### config.mk
export PLATFORM = asap7
export DESIGN_NAME = pipe_stage_skid
export DESIGN_NICKNAME = d
export VERILOG_FILES = /design/src/rtl/pipe_stage_skid.sv
export SDC_FILE = /design/constraint.sdc
export NUM_CORES = 1
export LEC_CHECK = 0
export ABC_AREA = 1
export ABC_CLOCK_PERIOD_IN_PS = 350
export BUFFER_PORTS_ARGS = -buffer_cell BUFx4_ASAP7_75t_R
export CAP_MARGIN = 20
export CORE_MARGIN = 1
export CORE_UTILIZATION = 40
export CORNER = TC
export DETAILED_ROUTE_END_ITERATION = 10
export SLEW_MARGIN = 20
export SYNTH_ARGS = -nofsm -noshare
export SYNTH_HDL_FRONTEND = slang
export SYNTH_SLANG_ARGS = --single-unit
### constraint.sdc
# times in ps, capacitances in fF
create_clock -name clk -period 350 [get_ports clk]
set_input_delay 17.5 -clock clk [delete_from_list [all_inputs] [get_ports clk]]
set_output_delay 17.5 -clock clk [all_outputs]
set_load 1 [all_outputs]
### src/rtl/pipe_stage_skid.sv
// Inter-stage pipeline register with a 2-entry skid buffer, synchronous flush
// to a NOP bubble, and a saturating stall-cycle counter.
module pipe_stage_skid #(
  parameter int                DATA_W   = 96,
  parameter int                CTRL_W   = 16,
  parameter logic [CTRL_W-1:0] CTRL_NOP = {CTRL_W{1'b0}},
  parameter int                CNT_W    = 16
) (
  input  logic              clk,
  input  logic              rst_n,
  input  logic              in_valid,
  output logic              in_ready,
  input  logic [DATA_W-1:0] in_data,
  input  logic [CTRL_W-1:0] in_ctrl,
  input  logic              flush,
  output logic              out_valid,
  input  logic              out_ready,
  output logic [DATA_W-1:0] out_data,
  output logic [CTRL_W-1:0] out_ctrl,
  output logic [1:0]        occupancy,
  output logic [CNT_W-1:0]  stall_cnt
);

  typedef enum logic [1:0] {
    EMPTY = 2'd0,
    ONE   = 2'd1,
    TWO   = 2'd2
  } state_t;

  state_t            r_state;
  state_t            w_state_nxt;
  logic              w_load_main;
  logic              w_main_from_skid;
  logic              w_load_skid;
  logic              w_in_fire;
  logic              w_stall;
  logic [DATA_W-1:0] r_main_data;
  logic [CTRL_W-1:0] r_main_ctrl;
  logic [DATA_W-1:0] r_skid_data;
  logic [CTRL_W-1:0] r_skid_ctrl;
  logic [CNT_W-1:0]  r_stall_cnt;

  // Handshake only consults registered state, so out_ready never reaches in_ready.
  assign w_in_fire = in_valid & (r_state != TWO);
  assign w_stall   = (r_state != EMPTY) & ~out_ready;

  always_ff @(posedge clk or negedge rst_n) begin
    if (!rst_n) begin
      r_state <= EMPTY;
    end else begin
      r_state <= w_state_nxt;
    end
  end

  always_comb begin
    w_state_nxt      = r_state;
    w_load_main      = 1'b0;
    w_main_from_skid = 1'b0;
    w_load_skid      = 1'b0;
    case (r_state)
      EMPTY: begin
        if (w_in_fire) begin
          w_load_main = 1'b1;
          w_state_nxt = ONE;
        end else begin
          w_state_nxt = EMPTY;
        end
      end
      ONE: begin
        if (w_in_fire && out_ready) begin
          w_load_main = 1'b1;
        end else if (w_in_fire) begin
          w_load_skid = 1'b1;
          w_state_nxt = TWO;
        end else if (out_ready) begin
          w_state_nxt = EMPTY;
        end else begin
          w_state_nxt = ONE;
        end
      end
      TWO: begin
        if (out_ready) begin
          w_load_main      = 1'b1;
          w_main_from_skid = 1'b1;
          w_state_nxt      = ONE;
        end else begin
          w_state_nxt = TWO;
        end
      end
      default: begin
        w_state_nxt = EMPTY;
      end
    endcase
    // Flush wins over everything and drops any entry offered this cycle.
    if (flush) begin
      w_state_nxt = EMPTY;
      w_load_main = 1'b0;
      w_load_skid = 1'b0;
    end else begin
      w_state_nxt = w_state_nxt;
    end
  end

  always_ff @(posedge clk or negedge rst_n) begin
    if (!rst_n) begin
      r_main_data <= {DATA_W{1'b0}};
      r_main_ctrl <= CTRL_NOP;
      r_skid_data <= {DATA_W{1'b0}};
      r_skid_ctrl <= CTRL_NOP;
    end else begin
      if (w_load_main && w_main_from_skid) begin
        r_main_data <= r_skid_data;
        r_main_ctrl <= r_skid_ctrl;
      end else if (w_load_main) begin
        r_main_data <= in_data;
        r_main_ctrl <= in_ctrl;
      end
      if (w_load_skid) begin
        r_skid_data <= in_data;
        r_skid_ctrl <= in_ctrl;
      end
    end
  end

  always_ff @(posedge clk or negedge rst_n) begin
    if (!rst_n) begin
      r_stall_cnt <= {CNT_W{1'b0}};
    end else if (w_stall && (r_stall_cnt != {CNT_W{1'b1}})) begin
      r_stall_cnt <= r_stall_cnt + {{(CNT_W-1){1'b0}}, 1'b1};
    end
  end

  always_comb begin
    occupancy = 2'd0;
    case (r_state)
      EMPTY:   occupancy = 2'd0;
      ONE:     occupancy = 2'd1;
      TWO:     occupancy = 2'd2;
      default: occupancy = 2'd0;
    endcase
  end

  assign out_valid = (r_state != EMPTY);
  assign in_ready  = (r_state != TWO);
  assign out_data  = r_main_data;
  assign out_ctrl  = out_valid ? r_main_ctrl : CTRL_NOP;
  assign stall_cnt = r_stall_cnt;

endmodule
* Yosys cells after proc, flatten, opt, wreduce, memory -nomap -nowiden
Index checks and enable logic that the tools add are counted.
** Word-level totals
- Input port bits :: 117
- Output and inout bits :: 132
- Word-level logic and storage cells :: 43
- Flip-flop bits (word level) :: 242
** Cells by class
- Add/sub/neg operators :: 1
- Reductions and logical operators :: 6
- Equal/unequal tests :: 5
- Bitwise logic cells :: 3
- Multiplexer cells :: 22
** Operators with widths (count)
- two-way mux 96 bit :: 2
- two-way mux 16 bit :: 3
- adder 16 x 1 -> 16 bit (second input constant) :: 1
- != test 16 bit (second input constant) :: 1
- two-way mux 1 bit :: 10
- two-way mux 2 bit :: 4
- case mux 2 bit (3 select lines) :: 1
- case mux 2 bit (2 select lines) :: 1
- nonzero test 2 bit :: 2
- logical AND 1 bit :: 3
- != test 3 bit (second input constant) :: 1
- case mux 1 bit (3 select lines) :: 1
- bitwise AND 1 bit :: 2
- == test 2 x 1 -> 1 bit (second input constant) :: 1
- == test 2 bit (second input constant) :: 1
- zero test 2 bit :: 1
- != test 2 bit (second input constant) :: 1
- inverter 1 bit :: 1

* Longest topological paths before layout
Gate-level depths: netlist of the first run.
- Depth in word-level cells :: 8
- Gate-level depth with buffers :: 9
- Depth with buffers taken out :: 7

* Worst setup path before layout of the first run
Ideal clock, no wire load.
- Path type :: flip-flop to flip-flop
- Start :: reg r_state[1]
- End :: reg r_main_data[10] (netlist: out_data[10])
- Setup slack :: 69.7 ps
- Required time :: 322.8 ps
- Arrival time :: 253.1 ps
- Stages on the path, launching flop included :: 8
- Cell sequence :: DFFASRHQNx1 > INVx2 > AND3x1 > NAND2x2 > BUFx3 > BUFx3 > OA21x2 > AOI22x1
** Between the ends
- Cells in the longest elaborated chain, start to end :: 8
** RTL lines
- start, declared :: RTL line 30 : state_t r_state;
- start signal, assigned :: RTL line 51 : r_state <= w_state_nxt;
- != test 2 bit :: RTL line 44 : assign w_in_fire = in_valid & (r_state != TWO);
- bitwise AND 1 bit :: RTL line 44
- logical AND 1 bit :: RTL line 70 : if (w_in_fire && out_ready) begin
- two-way mux 1 bit :: RTL line 70
- case mux 1 bit (3 select lines) :: RTL line 60 : case (r_state)
- two-way mux 1 bit :: RTL line 95 : if (flush) begin
- logical AND 1 bit :: RTL line 111 : if (w_load_main && w_main_from_skid) begin
- two-way mux 96 bit / nonzero test 2 bit (equally long branches)
- end signal, assigned :: RTL line 106 : r_main_data <= {DATA_W{1'b0}};
- end signal, assigned :: RTL line 112 : r_main_data <= r_skid_data;
- end signal, assigned :: RTL line 115 : r_main_data <= in_data;
- end, declared :: RTL line 37 : logic [DATA_W-1:0] r_main_data;
Parallel ways exist; a longest one is shown, timed or not.
A chain may end at the register's enable or synchronous reset.

* Worst setup path in the final report of the first run
- Start :: reg r_state[1]
- End :: reg r_skid_ctrl[0]
** Between the ends
- Cells in the longest elaborated chain, start to end :: 6
** RTL lines
- != test 2 bit :: RTL line 44
- bitwise AND 1 bit :: RTL line 44
- two-way mux 1 bit / logical AND 1 bit (equally long branches) :: RTL line 72, 70
- two-way mux 1 bit :: RTL line 70
- two-way mux 1 bit * :: RTL line 60
- two-way mux 1 bit * :: RTL line 95
- end signal, assigned :: RTL line 120 : r_skid_ctrl <= in_ctrl;
- end, declared :: RTL line 40 : logic [CTRL_W-1:0] r_skid_ctrl;
Every way passes the cells marked *; elsewhere a longest branch is shown, timed or not.

==> results of run 1 <==
per-stage QoR:
stage	std cells	power (mW)	TNS, ps
2_1_floorplan	1354	1.683	0
3_3_place_gp	1713	1.931	0
3_5_place_dp	1713	1.938	0
4_1_cts	2126	2.838	0
5_1_grt	2373	3.009	-0.09942
6_report	2373	2.907	0
sequential cells by signal (all words and copies together) (netlist names):
name         cells
out_data        96
r_skid_data     96
r_main_ctrl     16
r_skid_ctrl     16
stall_cnt       16
r_state          2
cells in the final DEF, fill, tap and decap left out, drive strengths merged:
cell / count
OA21: 112
NOR3: 3
OR3: 2
NOR2: 150
DFFASRHQN: 242
AO22: 1
XOR2: 9
XNOR2: 1
BUF: 939
AND3: 5
AOI21: 7
NAND3: 2
OAI21: 8
NAND2: 133
TIEHI: 242
AO31: 1
AO21: 114
INV: 130
OR4: 1
AOI22: 112
AND2: 6
AND4: 1
layout make-up:
type                            count  area [sq um]  share of cell area
Clock inverter                      3        0.2624           0.0009915
Sequential cell                   242         91.74              0.3466
Multi-Input combinational cell    668         69.40              0.2622
Timing Repair Buffer              886         74.14              0.2801
Tie cell                          242         10.59             0.03999
Inverter                          127         5.715             0.02159
Clock buffer                       53         8.427             0.03184
Tap cell                          152         4.432             0.01674
worst min-delay path, cell delays in order:
cell	delay, ps
BUFx2_ASAP7_75t_R	14
BUFx4_ASAP7_75t_R	22
BUFx2_ASAP7_75t_R	17
INVx1_ASAP7_75t_R	11
AND3x1_ASAP7_75t_R	22
AO21x1_ASAP7_75t_R	22
worst max path at each step:
| stage | end | startpoint | cells after the start | slack (ps) |
|---|---|---|---|---|
| 2_1_floorplan | out_data[10] | r_state[1] | 7 | 70 |
| 3_3_place_gp | r_skid_ctrl[0] | r_state[1] | 8 | 38 |
| 3_5_place_dp | stall_cnt[1] | r_state[1] | 7 | 39 |
| 4_1_cts | r_skid_ctrl[0] | r_state[1] | 10 | 17 |
| 5_1_grt | r_skid_ctrl[1] | r_state[1] | 10 | -0.1 |
| 6_report | r_skid_ctrl[0] | r_state[1] | 10 | 10 |
power groups by stage:
stage          logic (mW)  registers (mW)  clock network (mW)
2_1_floorplan       0.493            1.19                   0
3_3_place_gp        0.720            1.21                   0
3_5_place_dp        0.726            1.21                   0
4_1_cts             0.870            1.20               0.772
5_1_grt             0.994            1.21               0.804
6_report            0.945            1.20               0.764
synth_stat cells:
library cell,number,share of area
NAND2x2_ASAP7_75t_R,5,0.0042
NOR2x2_ASAP7_75t_R,1,0.00084
INVx4_ASAP7_75t_R,1,0.00050
INVx1_ASAP7_75t_R,123,0.031
AND2x2_ASAP7_75t_R,6,0.0030
TIEHIx1_ASAP7_75t_R,1,0.00025
AND3x1_ASAP7_75t_R,4,0.0020
XOR2x2_ASAP7_75t_R,9,0.0083
AO21x1_ASAP7_75t_R,74,0.037
BUFx12f_ASAP7_75t_R,5,0.0075
OR4x1_ASAP7_75t_R,1,0.00059
NOR2x1_ASAP7_75t_R,149,0.075
AOI21x1_ASAP7_75t_R,7,0.0047
NAND2x1_ASAP7_75t_R,128,0.064
AO21x2_ASAP7_75t_R,40,0.023
AO31x2_ASAP7_75t_R,1,0.0013
BUFx6f_ASAP7_75t_R,2,0.0017
OR3x1_ASAP7_75t_R,2,0.0010
BUFx2_ASAP7_75t_R,21,0.0088
AND3x4_ASAP7_75t_R,1,0.0012
OA21x2_ASAP7_75t_R,112,0.066
INVx2_ASAP7_75t_R,3,0.0010
AO22x1_ASAP7_75t_R,1,0.00075
AOI22x1_ASAP7_75t_R,112,0.094
XNOR2x2_ASAP7_75t_R,1,0.00092
NAND3x1_ASAP7_75t_R,2,0.0018
DFFASRHQNx1_ASAP7_75t_R,242,0.53
OAI21x1_ASAP7_75t_R,8,0.0054
BUFx3_ASAP7_75t_R,47,0.024
AND4x1_ASAP7_75t_R,1,0.00059
NOR3x1_ASAP7_75t_R,3,0.0028
routing by layer:
metal | up-vias | track usage
M2 | 8156 | 0.2280
M4 | 165 | 0.02367
M3 | 798 | 0.1896
M7 | - | 0
M5 | 0 | 0.02577
M6 | 0 | 0
M1 | 5570 | -
what timing repair did:
action / CTS / global route
setup buffers: 2 / 0
endpoints found under the setup margin: 16 / 9
endpoints found under the hold margin: 369 / 126
hold buffers: 355 / 246
kinds of logic (layout without fill, tap and decap cells):
family / after synthesis / in the layout
buffers and inverters: 202 / 1069
flip-flops: 242 / 242
AO/OA/AOI/OAI: 355 / 355
XOR/XNOR: 10 / 10
other: 1 / 242
AND/OR/NAND/NOR: 303 / 303
==> key figures, run 1 <==
Global routing
  • Largest net degree at the start of global routing: 87
  • Global-route usage over all layers: 0.09526
  • Wire length of the first global-routing pass: ~6.7 mm
  • Leftover overflow at the end of global routing: 0
  • Number of global-route vias before repair: around 13000

Power and ir drop
  • Power density over the cells: between 10000 and 15000 mW/mm^2
  • Switching share of power: 0.2860
  • Part of the total power dissipated in sequential elements: 0.412
  • Peak ir drop on the vdd network: 3.954 mV
  • Net switching power figure: ~830 uW
  • Logic pwr share: 0.325
  • Internal cell power: 2.075 mW
  • Clock Power Share: 0.263
  • Leakage power total: 196.8 nW

Placement
  • Cell area after placement: 211.4 sq um
  • Pre-CTS setup slack: 38.61 ps
  • Input/output buffers: 248
  • HPWL after detailed placement: 2.662 mm
  • Weighted congestion at the end of routability-driven global placement: 0.5473

Floorplan
  • Die height: between 20 and 25 um
  • Die area: 522.6 sq um
  • Overall die width: 22.86 um
  • Top-level port count: between 200 and 250
  • Core Box Area: ~430 sq um
  • Count of standard-cell rows: 76
  • Effective utilization at floorplan: 0.4080

Detailed routing
  • Vias per inst: 6.190
  • Total Routed Length: 4.440 mm
  • Max Used Layer: M5
  • M2 wire length: 1.689 mm
  • Number of nets with antenna violations after routing: 0
  • Initial detailed-routing violation count: about 240
  • Vias: roughly 15000
  • Number of remaining DRC errors: 0
  • M3 Routed Length: 2.207 mm
  • Drt wl/cell: roughly 1.9 um
  • Detailed-router iteration count before antenna repair: 4
  • Routed M4 length: roughly 380 um

Setup path
  • Worst path slowest cell: DFFASRHQNx1_ASAP7_75t_R
  • Terminus of the critical flop-to-flop path: r_skid_ctrl[0]
  • Critical-path maximum fanout: 42
  • Type of element launching the critical path: register
  • Endpoint kind of the worst setup timing path: register
  • Setup slack on the worst flop-to-flop path: 10 ps
  • Crit-path cells: BUFx3 -> INVx2 -> NOR2x2 -> AND3x4 -> NAND2x2 -> INVx6 -> BUFx12f -> NOR2x1 -> AO21x1 -> BUFx2
  • Number of cells on the worst reg-to-reg path: 10
  • Type of the setup path with the least slack: register to register
  • R2r startpoint: r_state[1]
  • Arrival time of data at the critical path endpoint: 424 ps
  • Count of buffering cells on the critical path with inverters included: 5
  • Endpoint required time on the critical path: 433 ps
  • Gate family responsible for the most delay along the worst path: buffers and inverters
  • Max stage delay on crit path: 69 ps

Layout
  • Final net count: between 2000 and 2500
  • Antenna Cells: 0
  • Synth-to-Final Area Change: 52.06%
  • Fraction of layout cells with a size suffix above 1: 0.5052
  • # fillers: between 2000 and 2500
  • Final core occ: 0.6205
  • Finished layout cell area: 264.7 sq um

Timing
  • Fin crit period: 340.1 ps
  • Slew at the pin closest to its max-slew limit: 163.3 ps
  • Worst setup skew after layout: 7.373 ps
  • Number of max-slew violations in the final report: 0
  • Setup ws final: 9.898 ps
  • Hold slack: 7.536 ps
  • Final number of setup-violating endpoints: 0
  • Achievable Freq: 2940 MHz
  • Slew margin rel.: 0.4897
  • Final period utilization: 0.9717
  • Number of hold-slack violations in the final timing report: 0

Clock network
  • Sinks on the clock net: 242
  • Insertion delay to the later sink of the worst-skew pair: 104 ps
  • H-Tree Level Count: 1
  • Clock buffer count from CTS: 31
  • CTS tree: built
  • CTS root buf: BUFx4_ASAP7_75t_R
  • Clock transition at the register clock pins on the worst setup and hold paths after CTS: about 16 ps
  • Worst-case clock buffer depth: 3

Yosys
  • Number of distinct library cells after synthesis: 31
  • Fraction of the mapped netlist area in simple logic gates: 0.1572
  • Adder-cell area share of the yosys netlist: 0
  • Synthesized-area fraction occupied by ao, oa, aoi and oai cells: 0.2323
  • Post-synthesis cell area: around 170 sq um
  • Average cell area after synthesis: 0.1564 sq um
  • Number of cells produced by synthesis: 1113
  • Xor-xnor portion of the synthesized cell area: 0.009214
  • Main combinational cell family by area after synthesis: compound AO/OA/AOI/OAI gates
  • Number of synthesis warnings: 1
  • Sequential area share after synthesis: 0.5270
  • Number of storage elements in the synthesis netlist: 242

Min path
  • Path category of the worst min-delay check: input port to register
  • Worst min-delay path endpoint: r_state[1]
  • Worst hold path cell count: 6
  • HP Start: flush

Status
  • Result of the run: finished clean

Run
  • Max-capacitance violation count: 0
Power figures use the tool's default switching activity.
==> run 2: changes to the inputs <==
- RECOVER_POWER: not set -> 50
==> run 2 against run 1 <==
Sequential power about the same. Utilization fell by 0.19 points. The run now ends with slew limit unresolved. Clock power is essentially flat. Sequential share of layout area rose by 0.11 points. Combinational power barely moved. Clock skew is 0.098 ps lower. Largest cell class unchanged. Critical path depth did not move. Worst hold slack improved by 0.13 ps. Via count is 0.14% lower. Count of clock-buffer cells in the layout stayed put.
==> key figures, run 2 (same netlist as run 1, synthesis figures left out) <==
Timing
  • Final TNS setup: 0 ps (unchanged)
  • Fin crit period: 341.0 ps (+0.8905 ps)
  • Number of max-slew violations in the final report: 74 (+74)
  • Worst setup skew after layout: 7.275 ps (-0.09793 ps)
  • Final number of setup-violating endpoints: 0 (unchanged)
  • Slew margin rel.: -0.1610 (-0.6507)
  • Slew at the pin closest to its max-slew limit: 371.5 ps (+208.2 ps)
  • Final period utilization: 0.9743 (+0.002544)
  • Number of hold-slack violations in the final timing report: 0 (unchanged)
  • Achievable Freq: 2933 MHz (-0.26%)
  • Setup ws final: 9.007 ps (-0.8905 ps)

Global routing
  • Largest net degree at the start of global routing: 87 (unchanged)
  • Global-route usage over all layers: 0.09526 (unchanged)
  • Wire length of the first global-routing pass: 6.687 mm (unchanged)
  • Leftover overflow at the end of global routing: 0 (unchanged)
  • Number of global-route vias before repair: 12979 (unchanged)

Power and ir drop
  • Leakage power total: 195.4 nW (-0.75%)
  • Peak ir drop on the vdd network: 3.954 mV (about the same)
  • Power density over the cells: 11000 mW/mm^2 (+0.19%)

Floorplan
  • Count of standard-cell rows: 76 (unchanged)
  • Die area: 522.6 sq um (unchanged)
  • Die height: 22.86 um (unchanged)
  • Core Box Area: 426.6 sq um (unchanged)
  • Effective utilization at floorplan: 0.4080 (unchanged)
  • Overall die width: 22.86 um (unchanged)
  • Top-level port count: 249 (unchanged)

Setup path
  • Gate family responsible for the most delay along the worst path: buffers and inverters
  • Worst path slowest cell: DFFASRHQNx1_ASAP7_75t_R
  • Arrival time of data at the critical path endpoint: 424 ps (about the same)
  • Endpoint required time on the critical path: 433 ps (about the same)
  • Count of buffering cells on the critical path with inverters included: 5 (unchanged)
  • Critical-path maximum fanout: 42 (unchanged)
  • Crit-path cells: BUFx3 -> INVx2 -> NOR2x2 -> AND3x4 -> NAND2x2 -> INVx6 -> BUFx12f -> NOR2x1 -> AO21x1 -> BUFx2
  • Number of cells on the worst reg-to-reg path: 10 (unchanged)
  • Type of element launching the critical path: register
  • Max stage delay on crit path: 69 ps (about the same)
  • R2r startpoint: r_state[1]
  • Terminus of the critical flop-to-flop path: r_skid_ctrl[0]
  • Type of the setup path with the least slack: register to register
  • Endpoint kind of the worst setup timing path: register
  • Setup slack on the worst flop-to-flop path: 9 ps (about the same)

Detailed routing
  • Initial detailed-routing violation count: 260 (+9.7%)
  • Number of nets with antenna violations after routing: 0 (unchanged)
  • Vias per inst: 6.182 (-0.14%)
  • Detailed-router iteration count before antenna repair: 3 (-1)
  • Number of remaining DRC errors: 0 (unchanged)
  • Vias: 14669 (-0.14%)
  • Total Routed Length: 4.440 mm (unchanged)
  • Drt wl/cell: 1.871 um (unchanged)

Clock network
  • CTS tree: built
  • Clock transition at the register clock pins on the worst setup and hold paths after CTS: 16 ps (about the same)
  • H-Tree Level Count: 1 (unchanged)
  • Insertion delay to the later sink of the worst-skew pair: 104 ps (about the same)
  • Sinks on the clock net: 242 (unchanged)
  • CTS root buf: BUFx4_ASAP7_75t_R
  • Worst-case clock buffer depth: 3 (unchanged)
  • Clock buffer count from CTS: 31 (unchanged)

Min path
  • Worst min-delay path endpoint: r_state[1]
  • HP Start: flush
  • Path category of the worst min-delay check: input port to register
  • Worst hold path cell count: 6 (unchanged)

Placement
  • Pre-CTS setup slack: 38.61 ps (unchanged)
  • Cell area after placement: 211.4 sq um (unchanged)
  • Input/output buffers: 248 (unchanged)
  • Weighted congestion at the end of routability-driven global placement: 0.5473 (unchanged)
  • HPWL after detailed placement: 2.662 mm (unchanged)

Layout
  • Fraction of layout cells with a size suffix above 1: 0.5052 (unchanged)
  • Final net count: 2315 (unchanged)
  • Most common cell after layout, fill and taps aside: BUFx2_ASAP7_75t_R
  • Highest-count cells in the layout ignoring fill and taps: BUFx2_ASAP7_75t_R, BUFx4_ASAP7_75t_R, DFFASRHQNx1_ASAP7_75t_R, TIEHIx1_ASAP7_75t_R, NOR2x1_ASAP7_75t_R
  • Antenna Cells: 0 (unchanged)
  • Synth-to-Final Area Change: 51.60%
  • Finished layout cell area: 263.9 sq um (-0.30%)

Status
  • Violated checks: slew limit
  • Result of the run: finished, violations left

Run
  • Max-capacitance violation count: 0 (unchanged)
run 2: power breakdown:
group	leakage [nW]	switching (mW)	internal [mW]
Clock	11.6	0.306	0.457
Sequential	44.2	0.163	1.04
Combinational	140	0.361	0.581
run 2: worst max path at each step:
| stage | depth (start not counted) | endpoint | from |
|---|---|---|---|
| floorplan | 7 | out_data[10] | r_state[1] |
| global placement | 8 | r_skid_ctrl[0] | r_state[1] |
| detailed placement | 7 | stall_cnt[1] | r_state[1] |
| CTS | 10 | r_skid_ctrl[0] | r_state[1] |
| global route | 10 | r_skid_ctrl[1] | r_state[1] |
| finish | 10 | r_skid_ctrl[0] | r_state[1] |
run 2: area by class of cell:
cell class | instances | area, sq um
clock buffers | 53 | 8.427
tie cells | 242 | 10.59
fillers | 2130 | 162.7
well taps | 152 | 4.432
clock inverters | 3 | 0.2624
multi-input cells | 668 | 69.40
inverters | 127 | 5.715
flip-flops and latches | 242 | 91.74
repair buffers | 886 | 73.34
run 2: routing by layer:
| layer | part of all wire | routed length, um | vias up | track usage |
|---|---|---|---|---|
| M1 | - | - | 5570 | - |
| M2 | 0.38 | 1686 | 8165 | 0.2280 |
| M3 | 0.50 | 2213 | 771 | 0.1896 |
| M4 | 0.086 | 381 | 163 | 0.02367 |
| M5 | 0.036 | 159 | 0 | 0.02577 |
| M6 | 0 | 0 | 0 | 0 |
| M7 | 0 | 0 | - | 0 |
run 2: worst reg2reg max path, delay by kind of cell (launching register included):
kind                   cells  stage delay (ps)
AOI/OAI and AO/OA          1               19
buffers and inverters      5              140
DFF                        1               69
and+or+nand+nor            4               92
run 2: metrics by stage:
stage | hold WS [ps] | utilization | power (mW) | std cells
2_1_floorplan | -3.663 | - | 1.683 | 1354
3_3_place_gp | 27.56 | 0.4956 | 1.931 | 1713
3_5_place_dp | 37.19 | 0.4956 | 1.938 | 1713
4_1_cts | -60.42 | 0.5773 | 2.838 | 2126
5_1_grt | 2.913 | 0.6186 | 3.006 | 2373
6_report | 7.661 | 0.6186 | 2.903 | 2373
run 2: timing repair:
item / in CTS / in global routing
endpoints found under the hold margin: 369 / 126
hold buffers: 355 / 246
setup buffers: 2 / 0
setup endpoints to repair: 16 / 9
==> run 3: changes to the inputs <==
- ABC_CLOCK_PERIOD_IN_PS: 350 -> 430
- CELL_PAD_IN_SITES_DETAIL_PLACEMENT: not set -> 1
- CELL_PAD_IN_SITES_GLOBAL_PLACEMENT: not set -> 1
- MAX_ROUTING_LAYER: not set -> M5
- PLACE_DENSITY_LB_ADDON: not set -> 0.1
- clock period: 350 -> 430 ps (I/O delays scaled with it)
==> run 3 against run 2 <==
Final cell count down 0.46%. Sequential power is 18% lower. Clock skew is 1.9 ps higher. Worst hold slack gained 0.47 ps. Critical path type unchanged. Highest routed layer unchanged. Maximum frequency shrank 23%. The run ends with slew limit, setup timing unresolved. Critical endpoint is now out_data[58].
==> key figures, run 3 (same netlist as run 1, synthesis figures left out) <==
Detailed routing
  • Routed M4 length: 444 um (+17%)
  • Vias: 15086 (+2.8%)
  • Initial detailed-routing violation count: 285 (+9.6%)
  • M3 Routed Length: 2.699 mm (+22%)
  • Detailed-router iteration count before antenna repair: 4 (+1)
  • Drt wl/cell: 2.233 um (+19%)
  • Number of remaining DRC errors: 0 (unchanged)
  • Vias per inst: 6.387 (+3.3%)
  • Number of nets with antenna violations after routing: 0 (unchanged)
  • M2 wire length: 1.943 mm (+15%)
  • Total Routed Length: 5.275 mm (+19%)

Layout
  • Most common cell after layout, fill and taps aside: BUFx2_ASAP7_75t_R
  • Fin cells: 2362 (-0.46%)
  • Antenna Cells: 0 (unchanged)
  • Fraction of layout cells with a size suffix above 1: 0.5027 (-0.002463)
  • Finished layout cell area: 263.2 sq um (-0.25%)
  • Final net count: 2304 (-0.48%)
  • Final core occ: 0.6171 (-0.001538)
  • Highest-count cells in the layout ignoring fill and taps: BUFx2_ASAP7_75t_R, BUFx4_ASAP7_75t_R, DFFASRHQNx1_ASAP7_75t_R, TIEHIx1_ASAP7_75t_R, NOR2x1_ASAP7_75t_R
  • Synth-to-Final Area Change: 51.23%

Clock network
  • Insertion delay to the later sink of the worst-skew pair: 105 ps (about the same)
  • CTS tree: built
  • Worst-case clock buffer depth: 3 (unchanged)
  • CTS root buf: BUFx4_ASAP7_75t_R
  • Sinks on the clock net: 242 (unchanged)
  • Clock transition at the register clock pins on the worst setup and hold paths after CTS: 16 ps (about the same)
  • H-Tree Level Count: 1 (unchanged)
  • Clock buffer count from CTS: 31 (unchanged)

Setup path
  • Number of cells on the worst reg-to-reg path: 7 (-3)
  • Type of the setup path with the least slack: register to register
  • Setup slack on the worst flop-to-flop path: -13 ps (-22 ps)
  • Endpoint required time on the critical path: 511 ps (+77 ps)
  • Type of element launching the critical path: register
  • R2r startpoint: r_state[1]
  • Critical-path maximum fanout: 112 (+170%)
  • Endpoint kind of the worst setup timing path: register
  • Arrival time of data at the critical path endpoint: 524 ps (+99 ps)
  • Terminus of the critical flop-to-flop path: out_data[58]

Placement
  • Input/output buffers: 248 (unchanged)
  • DP Cell Count: 1708 (-0.29%)
  • HPWL after detailed placement: 2.787 mm (+4.7%)
  • Weighted congestion at the end of routability-driven global placement: 0.5717 (+4.5%)
  • Cell area after placement: 210.8 sq um (-0.29%)

Timing
  • Number of max-slew violations in the final report: 143 (+93%)
  • Setup ws final: -12.95 ps (-21.96 ps)
  • Final period utilization: 1.030 (+0.05585)
  • Slew margin rel.: -0.2228 (-0.06173)
  • Achievable Freq: 2258 MHz (-23%)
  • Number of hold-slack violations in the final timing report: 0 (unchanged)
  • Worst setup skew after layout: 9.210 ps (+1.935 ps)
  • Slew at the pin closest to its max-slew limit: 391.3 ps (+19.75 ps)
  • Final number of setup-violating endpoints: 7 (+7)
  • Fin crit period: 442.9 ps (+102.0 ps)

Floorplan
  • Die area: 522.6 sq um (unchanged)
  • Core Box Area: 426.6 sq um (unchanged)
  • Overall die width: 22.86 um (unchanged)
  • Effective utilization at floorplan: 0.4080 (unchanged)
  • Die height: 22.86 um (unchanged)
  • Count of standard-cell rows: 76 (unchanged)
  • Top-level port count: 249 (unchanged)

Status
  • Result of the run: finished, violations left
  • Violated checks: slew limit, setup timing

Min path
  • Worst hold path cell count: 6 (unchanged)
  • Path category of the worst min-delay check: input port to register
  • HP Start: in_valid
  • Worst min-delay path endpoint: r_state[0]

Power and ir drop
  • Power density over the cells: 9137 mW/mm^2 (-17%)
  • Leakage power total: 193.7 nW (-0.83%)
  • Total design power: 2.405 mW (-17%)
  • Peak ir drop on the vdd network: 3.305 mV (-16%)

Global routing
  • Wire length of the first global-routing pass: 7.253 mm (+8.5%)
  • Leftover overflow at the end of global routing: 0 (unchanged)
  • Number of global-route vias before repair: 13550 (+4.4%)
  • Global-route usage over all layers: 0.1374 (+0.04211)
  • Largest net degree at the start of global routing: 113 (+30%)

Run
  • Max-capacitance violation count: 0 (unchanged)
==> run 3: stage by stage <==
step,worst slack [ps],TNS [ps],hold slack (ps)
2_1_floorplan,149.7,0,0.3373
4_1_cts,20.45,0,-56.13
3_5_place_dp,95.28,0,43.92
3_3_place_gp,98.97,0,44.43
6_report,-12.95,-45.98,8.128
5_1_grt,-16.33,-100.2,1.737
==> run 3: worst max-delay path by stage <==
stage,cells after the start,to,start,slack (ps)
after floorplan,7,out_data[10],r_state[1],150
after global placement,8,r_skid_ctrl[10],r_state[1],99
after detailed placement,8,r_skid_ctrl[12],r_state[1],95
after CTS,4,out_ctrl[2],r_state[0],20
after global routing,7,out_data[58],r_state[1],-16
final,7,out_data[58],r_state[1],-13
==> run 3: final cells by class <==
class                      count  area (sq um)
clock buffer                  54         8.661
tie                          242         10.59
tap                          152         4.432
multi-input combinational    668         69.40
timing repair buffer         875         72.29
inverter                     127         5.715
fill                        3215         163.4
sequential                   242         91.74
clock inverter                 2        0.4228
==> run 3: power breakdown <==
group	switching (mW)	internal [mW]
clock	0.251	0.383
sequential	0.142	0.843
combinational	0.309	0.477
total	0.702	1.70
==> run 3: timing repair <==
item | CTS | global route
setup buffers | 0 | 0
hold endpoints to repair | 305 | 151
hold buffers | 356 | 242
setup endpoints to repair | 0 | 0
==> run 3: worst max-delay path: stages (launching register included) <==
cell and delay [ps]:
DFFASRHQNx1_ASAP7_75t_R 87, NAND2x2_ASAP7_75t_R 32, AO21x1_ASAP7_75t_R 24, NOR2x1_ASAP7_75t_R 22
BUFx6f_ASAP7_75t_R 38, OA21x2_ASAP7_75t_R 66, AOI22x1_ASAP7_75t_R 15, BUFx2_ASAP7_75t_R 24
==> run 3: metal layers <==
layer,up-vias,part of all wire,global-route usage
M1,5548,-,-
M2,8403,0.37,0.2477
M3,944,0.51,0.2161
M4,191,0.084,0.02632
M5,0,0.036,0.02509
M6,0,0,-
M7,-,0,-
